File: config.mk
export PLATFORM = ihp-sg13g2
export DESIGN_NAME = pc_sequencer
export DESIGN_NICKNAME = d
export VERILOG_FILES = /design/src/rtl/pc_seq_pkg.sv /design/src/rtl/ras_lifo.sv /design/src/rtl/pc_sequencer.sv
export SDC_FILE = /design/constraint.sdc
export NUM_CORES = 1
export LEC_CHECK = 0
export BUFFER_PORTS_ARGS = -buffer_cell sg13g2_buf_2
export CORE_ASPECT_RATIO = 1.25
export CORE_MARGIN = 35
export CORE_UTILIZATION = 40
export CTS_BUF_LIST = sg13g2_buf_2 sg13g2_buf_4 sg13g2_buf_8
export DETAILED_ROUTE_END_ITERATION = 8
export SKIP_CTS_REPAIR_TIMING = 1
export SYNTH_ARGS = -nofsm -noshare
export SYNTH_HDL_FRONTEND = slang
export SYNTH_SLANG_ARGS = --single-unit
File: constraint.sdc
create_clock -name clk -period 1.8 [get_ports clk]
set_input_delay 0.27 -clock clk [delete_from_list [all_inputs] [get_ports clk]]
set_output_delay 0.27 -clock clk [all_outputs]
set_load 0.05 [all_outputs]
File: src/rtl/pc_seq_pkg.sv
// Shared encodings for the program-counter sequencer: operations, condition
// codes and ALU flag bit positions.
package pc_seq_pkg;

    typedef enum logic [2:0] {
        OP_NEXT  = 3'd0,
        OP_JABS  = 3'd1,
        OP_BREL  = 3'd2,
        OP_JCOND = 3'd3,
        OP_BCOND = 3'd4,
        OP_CALL  = 3'd5,
        OP_RET   = 3'd6,
        OP_HOLD  = 3'd7
    } op_e;

    typedef enum logic [3:0] {
        CC_EQ = 4'h0,
        CC_NE = 4'h1,
        CC_CS = 4'h2,
        CC_CC = 4'h3,
        CC_HI = 4'h4,
        CC_LS = 4'h5,
        CC_GT = 4'h6,
        CC_LE = 4'h7,
        CC_FS = 4'h8,
        CC_FC = 4'h9,
        CC_LO = 4'hA,
        CC_HS = 4'hB,
        CC_LT = 4'hC,
        CC_GE = 4'hD,
        CC_AL = 4'hE,
        CC_NV = 4'hF
    } cc_e;

    localparam int FLAG_C = 4;
    localparam int FLAG_L = 3;
    localparam int FLAG_F = 2;
    localparam int FLAG_Z = 1;
    localparam int FLAG_N = 0;

endpackage

File: src/rtl/ras_lifo.sv
// Return-address stack: LIFO with a registered occupancy count. Pushes on a
// full stack and pops on an empty stack are ignored.
module ras_lifo
    import pc_seq_pkg::*;
#(
    parameter int WIDTH = 16,
    parameter int DEPTH = 4
) (
    input  logic                     clk,
    input  logic                     reset,
    input  logic                     push,
    input  logic                     pop,
    input  logic [WIDTH-1:0]         din,
    output logic [WIDTH-1:0]         dout,
    output logic                     full,
    output logic                     empty,
    output logic [$clog2(DEPTH):0]   count
);

    localparam int AW    = $clog2(DEPTH);
    localparam int CNT_W = AW + 1;

    logic [WIDTH-1:0] r_mem [DEPTH];
    logic [CNT_W-1:0] r_count;
    logic [AW-1:0]    w_top_idx;

    // Occupancy count; synchronous active-low reset empties the stack.
    always_ff @(posedge clk) begin
        if (!reset) begin
            r_count <= {CNT_W{1'b0}};
        end else if (push && !full) begin
            r_count <= r_count + CNT_W'(1);
        end else if (pop && !empty) begin
            r_count <= r_count - CNT_W'(1);
        end else begin
            r_count <= r_count;
        end
    end

    // Storage write; the slot at index count is the next free entry.
    always_ff @(posedge clk) begin
        if (reset && push && !full) begin
            r_mem[r_count[AW-1:0]] <= din;
        end
    end

    assign w_top_idx = r_count[AW-1:0] - AW'(1);
    assign dout      = r_mem[w_top_idx];
    assign full      = (r_count == CNT_W'(DEPTH));
    assign empty     = (r_count == {CNT_W{1'b0}});
    assign count     = r_count;

endmodule

File: src/rtl/pc_sequencer.sv
// Program-counter sequencer with relative/conditional branches and call/return
// through a return-address stack. Define PC_SEQ_TRAP_EN to vector RAS faults to TRAP_VEC.
module pc_sequencer
    import pc_seq_pkg::*;
#(
    parameter int              PC_W      = 16,
    parameter int              DISP_W    = 8,
    parameter int              RAS_DEPTH = 4,
    parameter logic [PC_W-1:0] RESET_VEC = {PC_W{1'b0}},
    parameter logic [PC_W-1:0] TRAP_VEC  = PC_W'(16'hFFF0)
) (
    input  logic              clk,
    input  logic              reset,
    input  logic              pc_en,
    input  logic [2:0]        op,
    input  logic [3:0]        cond,
    input  logic [4:0]        flags,
    input  logic [PC_W-1:0]   target,
    input  logic [DISP_W-1:0] disp,
    output logic [PC_W-1:0]   pc,
    output logic [PC_W-1:0]   pc_plus1,
    output logic              taken,
    output logic              ras_full,
    output logic              ras_empty,
    output logic              ras_err
);

`ifdef PC_SEQ_TRAP_EN
    localparam bit TRAP_EN = 1'b1;
`else
    localparam bit TRAP_EN = 1'b0;
`endif

    localparam int CNT_W = $clog2(RAS_DEPTH) + 1;

    logic [PC_W-1:0]  r_pc;
    logic             r_taken;
    logic             r_ras_err;

    logic [PC_W-1:0]  w_pc_plus1;
    logic [PC_W-1:0]  w_pc_brel;
    logic [PC_W-1:0]  w_next_pc;
    logic             w_next_taken;
    logic             w_fault;
    logic             w_cond_true;
    logic             w_push;
    logic             w_pop;
    logic [PC_W-1:0]  w_ras_dout;
    logic             w_ras_full;
    logic             w_ras_empty;
    logic [CNT_W-1:0] w_ras_count;

    wire w_c = flags[FLAG_C];
    wire w_l = flags[FLAG_L];
    wire w_f = flags[FLAG_F];
    wire w_z = flags[FLAG_Z];
    wire w_n = flags[FLAG_N];

    assign w_pc_plus1 = r_pc + PC_W'(1);
    assign w_pc_brel  = r_pc + PC_W'($signed(disp));

    // Condition-code evaluation against the ALU flags.
    always_comb begin
        w_cond_true = 1'b0;
        case (cond)
            CC_EQ:   w_cond_true = w_z;
            CC_NE:   w_cond_true = !w_z;
            CC_CS:   w_cond_true = w_c;
            CC_CC:   w_cond_true = !w_c;
            CC_HI:   w_cond_true = w_l;
            CC_LS:   w_cond_true = !w_l;
            CC_GT:   w_cond_true = w_n;
            CC_LE:   w_cond_true = !w_n;
            CC_FS:   w_cond_true = w_f;
            CC_FC:   w_cond_true = !w_f;
            CC_LO:   w_cond_true = !w_l && !w_z;
            CC_HS:   w_cond_true = w_l || w_z;
            CC_LT:   w_cond_true = !w_n && !w_z;
            CC_GE:   w_cond_true = w_n || w_z;
            CC_AL:   w_cond_true = 1'b1;
            CC_NV:   w_cond_true = 1'b0;
            default: w_cond_true = 1'b0;
        endcase
    end

    // Next-PC selection and stack control for the current op.
    always_comb begin
        w_next_pc    = r_pc;
        w_next_taken = 1'b0;
        w_fault      = 1'b0;
        w_push       = 1'b0;
        w_pop        = 1'b0;
        case (op)
            OP_NEXT: w_next_pc = w_pc_plus1;
            OP_JABS: begin
                w_next_pc    = target;
                w_next_taken = 1'b1;
            end
            OP_BREL: begin
                w_next_pc    = w_pc_brel;
                w_next_taken = 1'b1;
            end
            OP_JCOND: begin
                w_next_pc    = w_cond_true ? target : w_pc_plus1;
                w_next_taken = w_cond_true;
            end
            OP_BCOND: begin
                w_next_pc    = w_cond_true ? w_pc_brel : w_pc_plus1;
                w_next_taken = w_cond_true;
            end
            OP_CALL: begin
                w_next_taken = 1'b1;
                if (w_ras_full) begin
                    w_fault   = 1'b1;
                    w_next_pc = TRAP_EN ? TRAP_VEC : target;
                end else begin
                    w_push    = pc_en;
                    w_next_pc = target;
                end
            end
            OP_RET: begin
                if (w_ras_count == {CNT_W{1'b0}}) begin
                    w_fault      = 1'b1;
                    w_next_pc    = TRAP_EN ? TRAP_VEC : w_pc_plus1;
                    w_next_taken = TRAP_EN;
                end else begin
                    w_pop        = pc_en;
                    w_next_pc    = w_ras_dout;
                    w_next_taken = 1'b1;
                end
            end
            OP_HOLD: w_next_pc = r_pc;
            default: w_next_pc = r_pc;
        endcase
    end

    // PC, taken and sticky fault flag; everything holds while pc_en is low.
    always_ff @(posedge clk) begin
        if (!reset) begin
            r_pc      <= RESET_VEC;
            r_taken   <= 1'b0;
            r_ras_err <= 1'b0;
        end else if (pc_en) begin
            r_pc      <= w_next_pc;
            r_taken   <= w_next_taken;
            r_ras_err <= r_ras_err | w_fault;
        end else begin
            r_pc      <= r_pc;
            r_taken   <= r_taken;
            r_ras_err <= r_ras_err;
        end
    end

    ras_lifo #(
        .WIDTH (PC_W),
        .DEPTH (RAS_DEPTH)
    ) u_ras (
        .clk   (clk),
        .reset (reset),
        .push  (w_push),
        .pop   (w_pop),
        .din   (w_pc_plus1),
        .dout  (w_ras_dout),
        .full  (w_ras_full),
        .empty (w_ras_empty),
        .count (w_ras_count)
    );

    assign pc        = r_pc;
    assign pc_plus1  = w_pc_plus1;
    assign taken     = r_taken;
    assign ras_full  = w_ras_full;
    assign ras_empty = w_ras_empty;
    assign ras_err   = r_ras_err;

endmodule

==> results of run 1 <==
cell usage in the layout (no fill, tap or decap), drive strengths merged, types with 6 or more instances in the layout:
master / n
nand3b: 7
a221oi: 20
nand4: 10
o21ai: 87
nor3: 16
nand2b: 6
and2: 8
xnor2: 20
a21o: 11
dfrbpq: 85
buf: 202
nand3: 22
a22oi: 18
inv: 54
or4: 9
xor2: 11
a21oi: 49
tiehi: 85
nor2b: 11
nor2: 49
nor4: 15
nand2: 91
or2: 8
mux4: 17
kinds of logic (layout without fill, tap and decap cells):
family          Yosys count  count (layout)  synth area share (%)
compound gates          185             185                  17.8
flops                    85              85                  39.6
mux                      18              18                  6.34
other cells               1              85                0.0691
xor+xnor                 31              31                  4.28
simple gates            264             264                  22.9
buf+inv                 111             256                  8.94
per-stage QoR:
step	std cells	instance area (µm²)	setup WS (ns)	utilization, %	TNS (ns)
after floorplan	779	11100	0.0401	-	0
after global placement	883	11900	0.00925	46.3	0
after detailed placement	883	11900	-0.0333	46.3	-0.0782
after CTS	911	12300	-0.0626	48.1	-0.166
after global routing	924	12500	-0.0517	48.9	-0.0958
final	924	12500	0.0925	48.9	0
worst max-delay path: stages, from the launching register on:
cell      delay, ns
dfrbpq_2       0.20
nand4_1        0.14
buf_2          0.13
buf_4          0.10
nor4_2         0.17
buf_1          0.11
xnor2_1        0.16
inv_1          0.09
buf_8          0.10
where the power goes:
group | internal [mW] | switching, mW | total (mW)
clock network | 0.706 | 0.517 | 1.22
registers | 2.78 | 0.0618 | 2.85
logic | 0.330 | 0.576 | 0.907
total | 3.82 | 1.15 | 4.98
area by class of cell:
cell class | count | area share [%]
sequential | 85 | 33.2
tie | 85 | 4.92
multi-input combinational | 498 | 43.3
clock inverter | 11 | 0.477
clock buffer | 17 | 3.20
inverter | 43 | 1.90
timing repair buffer | 185 | 13.0
sequential cells by signal, summed over array words and instances, names as in the netlist:
register / count
pc: 16
ras_err: 1
taken: 1
u_ras.count: 3
u_ras.r_mem: 64
how the worst max path moves through the flow:
stage / start / end / slack (ns) / depth (start not counted)
after floorplan: pc[0] / pc[13] / 0.04 / 11
after global placement: disp[0] / pc[9] / 0.009 / 10
after detailed placement: disp[0] / pc[9] / -0.03 / 10
after CTS: pc[0] / pc_plus1[6] / -0.06 / 9
after global routing: pc[0] / pc_plus1[13] / -0.05 / 8
final: pc[0] / pc_plus1[12] / 0.09 / 8
metal layers:
layer | global-route usage (%) | vias up | routed length (µm)
Metal5 | 0 | - | 0
Metal3 | 8.98 | 120 | 9890
Metal4 | 0.170 | 0 | 759
Metal1 | - | 2882 | -
Metal2 | 14.9 | 2489 | 13300
==> results.cfg, run 1 <==
[floorplan]
dieHeight_um = 251
start_util_pct = 40.9
core_um2 = 25700
die_w_um = 215
tapCellCount = 0
num_rows = 47
pin_count = 75
die_area_um2 = 54000

[setup_path]
start_kind = flip-flop
ff2ff_path_depth = 12
timing.rr.start = pc[0]
arrival_ns = 1.44
end_kind = output port
r2r_end = pc[15]
reg2reg_slack_ns = 0.13
crit_required_ns = 1.53
worstPathMaxFanout = 6
critical_path_class = flip-flop to output port

[yosys]
ys_types = 40
synth_common_cells = nand2_1 (89), o21ai_1 (87), dfrbpq_1 (85)
synth_area_leaders = dfrbpq_1 (40%), o21ai_1 (7.5%), mux4_1 (6.2%)
ys_ff_latch = 85
synth_top_area_share_pct = 39.6
mappedNetlistArea_um2 = 10500
synth_most_common_cell = nand2_1
synth_area_leader_cell = dfrbpq_1
avgSynthCellArea_um2 = 15.1
synthFlopType = dfrbpq_1
netlist_instances = 695
yosysWarnings = 1
ys_seq_area_share_pct = 39.6

[status]
violations = fanout limit
outcome = complete, but fails checks

[min_path]
hp-class = input port to flip-flop
hold_depth = 3
hold_path_end = u_ras.count[1]
hp-start = reset

[route]
wire_per_inst_um = 25.9
detail-route-antenna-nets = 0
routed_wl_um = 23900
vias = 5491
remaining_drc_errors = 0
avgViaCountPerCell = 5.94
drt-pass1-iter-count = 5
drtIter0Drc = 358

[global_routing]
grt_max_degree = 17
grt_pass1_vias = 5556
antenna_found_initial = 0
track_usage_pct = 5.87
grt_pass1_wl_um = 36300
grt_overflow = 0

[placed_design]
dp_hpwl_um = 19500
place_congestion = 0.504
port_buffers = 74

[power_and_ir_drop]
peakVddDrop_uv = 7680
power.leakage_nw = 871
p_per_area_nw_per_um2 = 397
total_power_mw = 4.98

[clocking]
htree_levels = 4
clock_sinks = 85
clk_pin_slew_ns = 0.03
cts_tree = done
clk_latency_ns = 0.23
clockRootBuffer = buf_8
clockBufferDepth = 2
cts_buffers = 17

[timing]
finalCritPeriodShare_pct = 94.9
final_hold_viol_count = 0
rsz0062_at_grt = yes
slew_headroom_pct = 83.7
holdWs_ns = 0.241
worstMarginPinSlew_ns = 0.409
slew_viol_final = 0
drv_fanout = 1
setup_viol = 0
finalClockSkew_ns = 0.00397
max_freq_mhz = 586
period_minus_slack_ns = 1.71

[finish]
fillers = 1540
synthToLayoutAreaGrowth_pct = 19.3
diodes = 0
drive_above_1_share_pct = 15.0
fin_nets = 954
regArea_um2 = 4170
multi_input_comb_area_um2 = 5430

[job]
drv_cap = 0
(Power assumes the default switching activity.)
==> run 2: changes to the inputs <==
--- a/config.mk
+++ b/config.mk
@@ -8,7 +8,7 @@
 export BUFFER_PORTS_ARGS = -buffer_cell sg13g2_buf_2
 export CORE_ASPECT_RATIO = 1.25
 export CORE_MARGIN = 35
-export CORE_UTILIZATION = 40
+export CORE_UTILIZATION = 45
 export CTS_BUF_LIST = sg13g2_buf_2 sg13g2_buf_4 sg13g2_buf_8
 export DETAILED_ROUTE_END_ITERATION = 8
 export SKIP_CTS_REPAIR_TIMING = 1
==> run 2 against run 1 <==
Compared with the run above:
- the run still ends with fanout limit unresolved
- clock skew up 0.0054 ns
- maximum frequency up 0.99%
- cell area up 0.75%
- power up 0.51%
- setup slack better by 0.017 ns
- register-to-register slack about the same
- largest power group unchanged
- sequential share of layout area down 0.26 points
- combinational power up 2%
- cell count up 1.5%
- critical endpoint is now pc_plus1[14]
- hold slack better by 0.0021 ns
- global-route usage up 0.71 points
==> results.cfg, run 2 (same netlist as run 1, synthesis figures left out) <==
[global_routing]
antenna_found_initial = 0
grt_pass1_wl_um = 37900
grt_max_degree = 17
grt_overflow = 0
track_usage_pct = 6.57
grt_pass1_vias = 5648

[clocking]
clk_latency_ns = 0.24
cts_tree = done
clockBufferDepth = 2
clk_pin_slew_ns = 0.03
clockRootBuffer = buf_8
clock_sinks = 85
htree_levels = 4
cts_buffers = 17

[setup_path]
cp_top_family = buffers and inverters
ff2ff_path_depth = 10
worstPathMaxFanout = 6
crit_required_ns = 1.53
start_kind = flip-flop
arrival_ns = 1.42
crit_path_frequent_cell = buf_2
crit_chain = nand4_1 -> buf_4 -> nor4_2 -> buf_2 -> buf_1 -> xnor2_1 -> buf_2 -> inv_1 -> buf_2
cpPeakStageDelay_ns = 0.21
worst-path-stages = 9
critical_path_class = flip-flop to output port
end_kind = output port
crit_buf_inv = 6
slowest_stage = dfrbpq_2

[finish]
fin_nets = 968
diodes = 0
drive_above_1_share_pct = 14.6
final_cells = 938
layout_commonest_cell = buf_1
synthToLayoutAreaGrowth_pct = 20.2
fin_util_pct = 55.7
largest_register_ff_count = 64
final_cell_mix = buf_1 (102), nand2_1 (89), o21ai_1 (87), tiehi (85)

[timing]
worstMarginPinSlew_ns = 0.440
finalClockSkew_ns = 0.00937
max_freq_mhz = 591
setup_viol = 0
final_hold_viol_count = 0
slew_viol_final = 0
slew_headroom_pct = 82.5
holdWs_ns = 0.243
drv_fanout = 1
period_minus_slack_ns = 1.69
finalCritPeriodShare_pct = 93.9

[power_and_ir_drop]
p_clk_share_pct = 24.5
p_per_area_nw_per_um2 = 396
netSwitchingFraction_pct = 23.4
p_switching_mw = 1.17
power_frac_seq_pct = 57.0
comb_power_share_pct = 18.5
power.leakage_nw = 680
peakVddDrop_uv = 4340
p_int_mw = 3.83

[status]
violations = fanout limit
outcome = complete, but fails checks

[route]
remaining_drc_errors = 0
avgViaCountPerCell = 6.19
drtIter0Drc = 396
detail-route-antenna-nets = 0
wire_per_inst_um = 26.5
routed_wl_um = 24800
vias = 5806
drt-pass1-iter-count = 4

[job]
drv_cap = 0

[placed_design]
port_buffers = 74
place_congestion = 0.508
dp_hpwl_um = 20200
dp.cells = 887

[floorplan]
num_rows = 44
pin_count = 75
die_area_um2 = 49800
dieHeight_um = 241
start_util_pct = 46.4
core_um2 = 22700
die_w_um = 207
tapCellCount = 0

[min_path]
hp-class = input port to flip-flop
hold_depth = 2
## run 2: cell types whose count changed in the layout (fill, tap and decap cells not counted), moves of 2 or more
cell	before	now
buf_1	87	102
nor3_2	1	3
buf_2	86	84
nor3_1	15	13
buf_4	7	9
## run 2: cell type report
class	count	area [µm²]
Multi-Input combinational cell	498	5430
Inverter	43	238
Clock buffer	17	401
Fill cell	1307	10000
Timing Repair Buffer	199	1730
Clock inverter	11	59.9
Sequential cell	85	4170
Tie cell	85	617
## run 2: power by group through the flow
| stage | Combinational (mW) | Clock (mW) | Sequential, mW |
|---|---|---|---|
| after floorplan | 0.597 | 0 | 2.91 |
| after global placement | 0.871 | 0 | 2.87 |
| after detailed placement | 0.888 | 0 | 2.88 |
| after CTS | 0.893 | 1.25 | 2.85 |
| after global routing | 1.02 | 1.32 | 2.86 |
| final | 0.927 | 1.22 | 2.85 |
## run 2: worst paths after layout
check	to	startpoint	slack, ns
worst min-delay path	taken	reset	0.24
worst min register to register	u_ras.r_mem[0][7]	u_ras.r_mem[0][7]	0.28
worst max-delay path	pc_plus1[14]	pc[0]	0.11
worst max register to register	pc[5]	pc[2]	0.12
## run 2: per-layer routing
layer | wire, µm | up-vias | track usage [%]
Metal5 | 3 | - | 0
Metal4 | 1110 | 2 | 0.0261
Metal3 | 9790 | 190 | 9.43
Metal2 | 13900 | 2697 | 17.7
Metal1 | - | 2917 | -
## run 2: stage by stage
step / power (mW) / worst slack, ns / setup TNS [ns] / instance area, µm²
finish: 5.00 / 0.109 / 0 / 12600
global route: 5.20 / -0.0121 / -0.0121 / 12600
CTS: 4.99 / -0.187 / -1.08 / 12400
detailed placement: 3.76 / -0.0125 / -0.0216 / 11900
global placement: 3.74 / 0.0594 / 0 / 11900
floorplan: 3.51 / 0.0401 / 0 / 11100
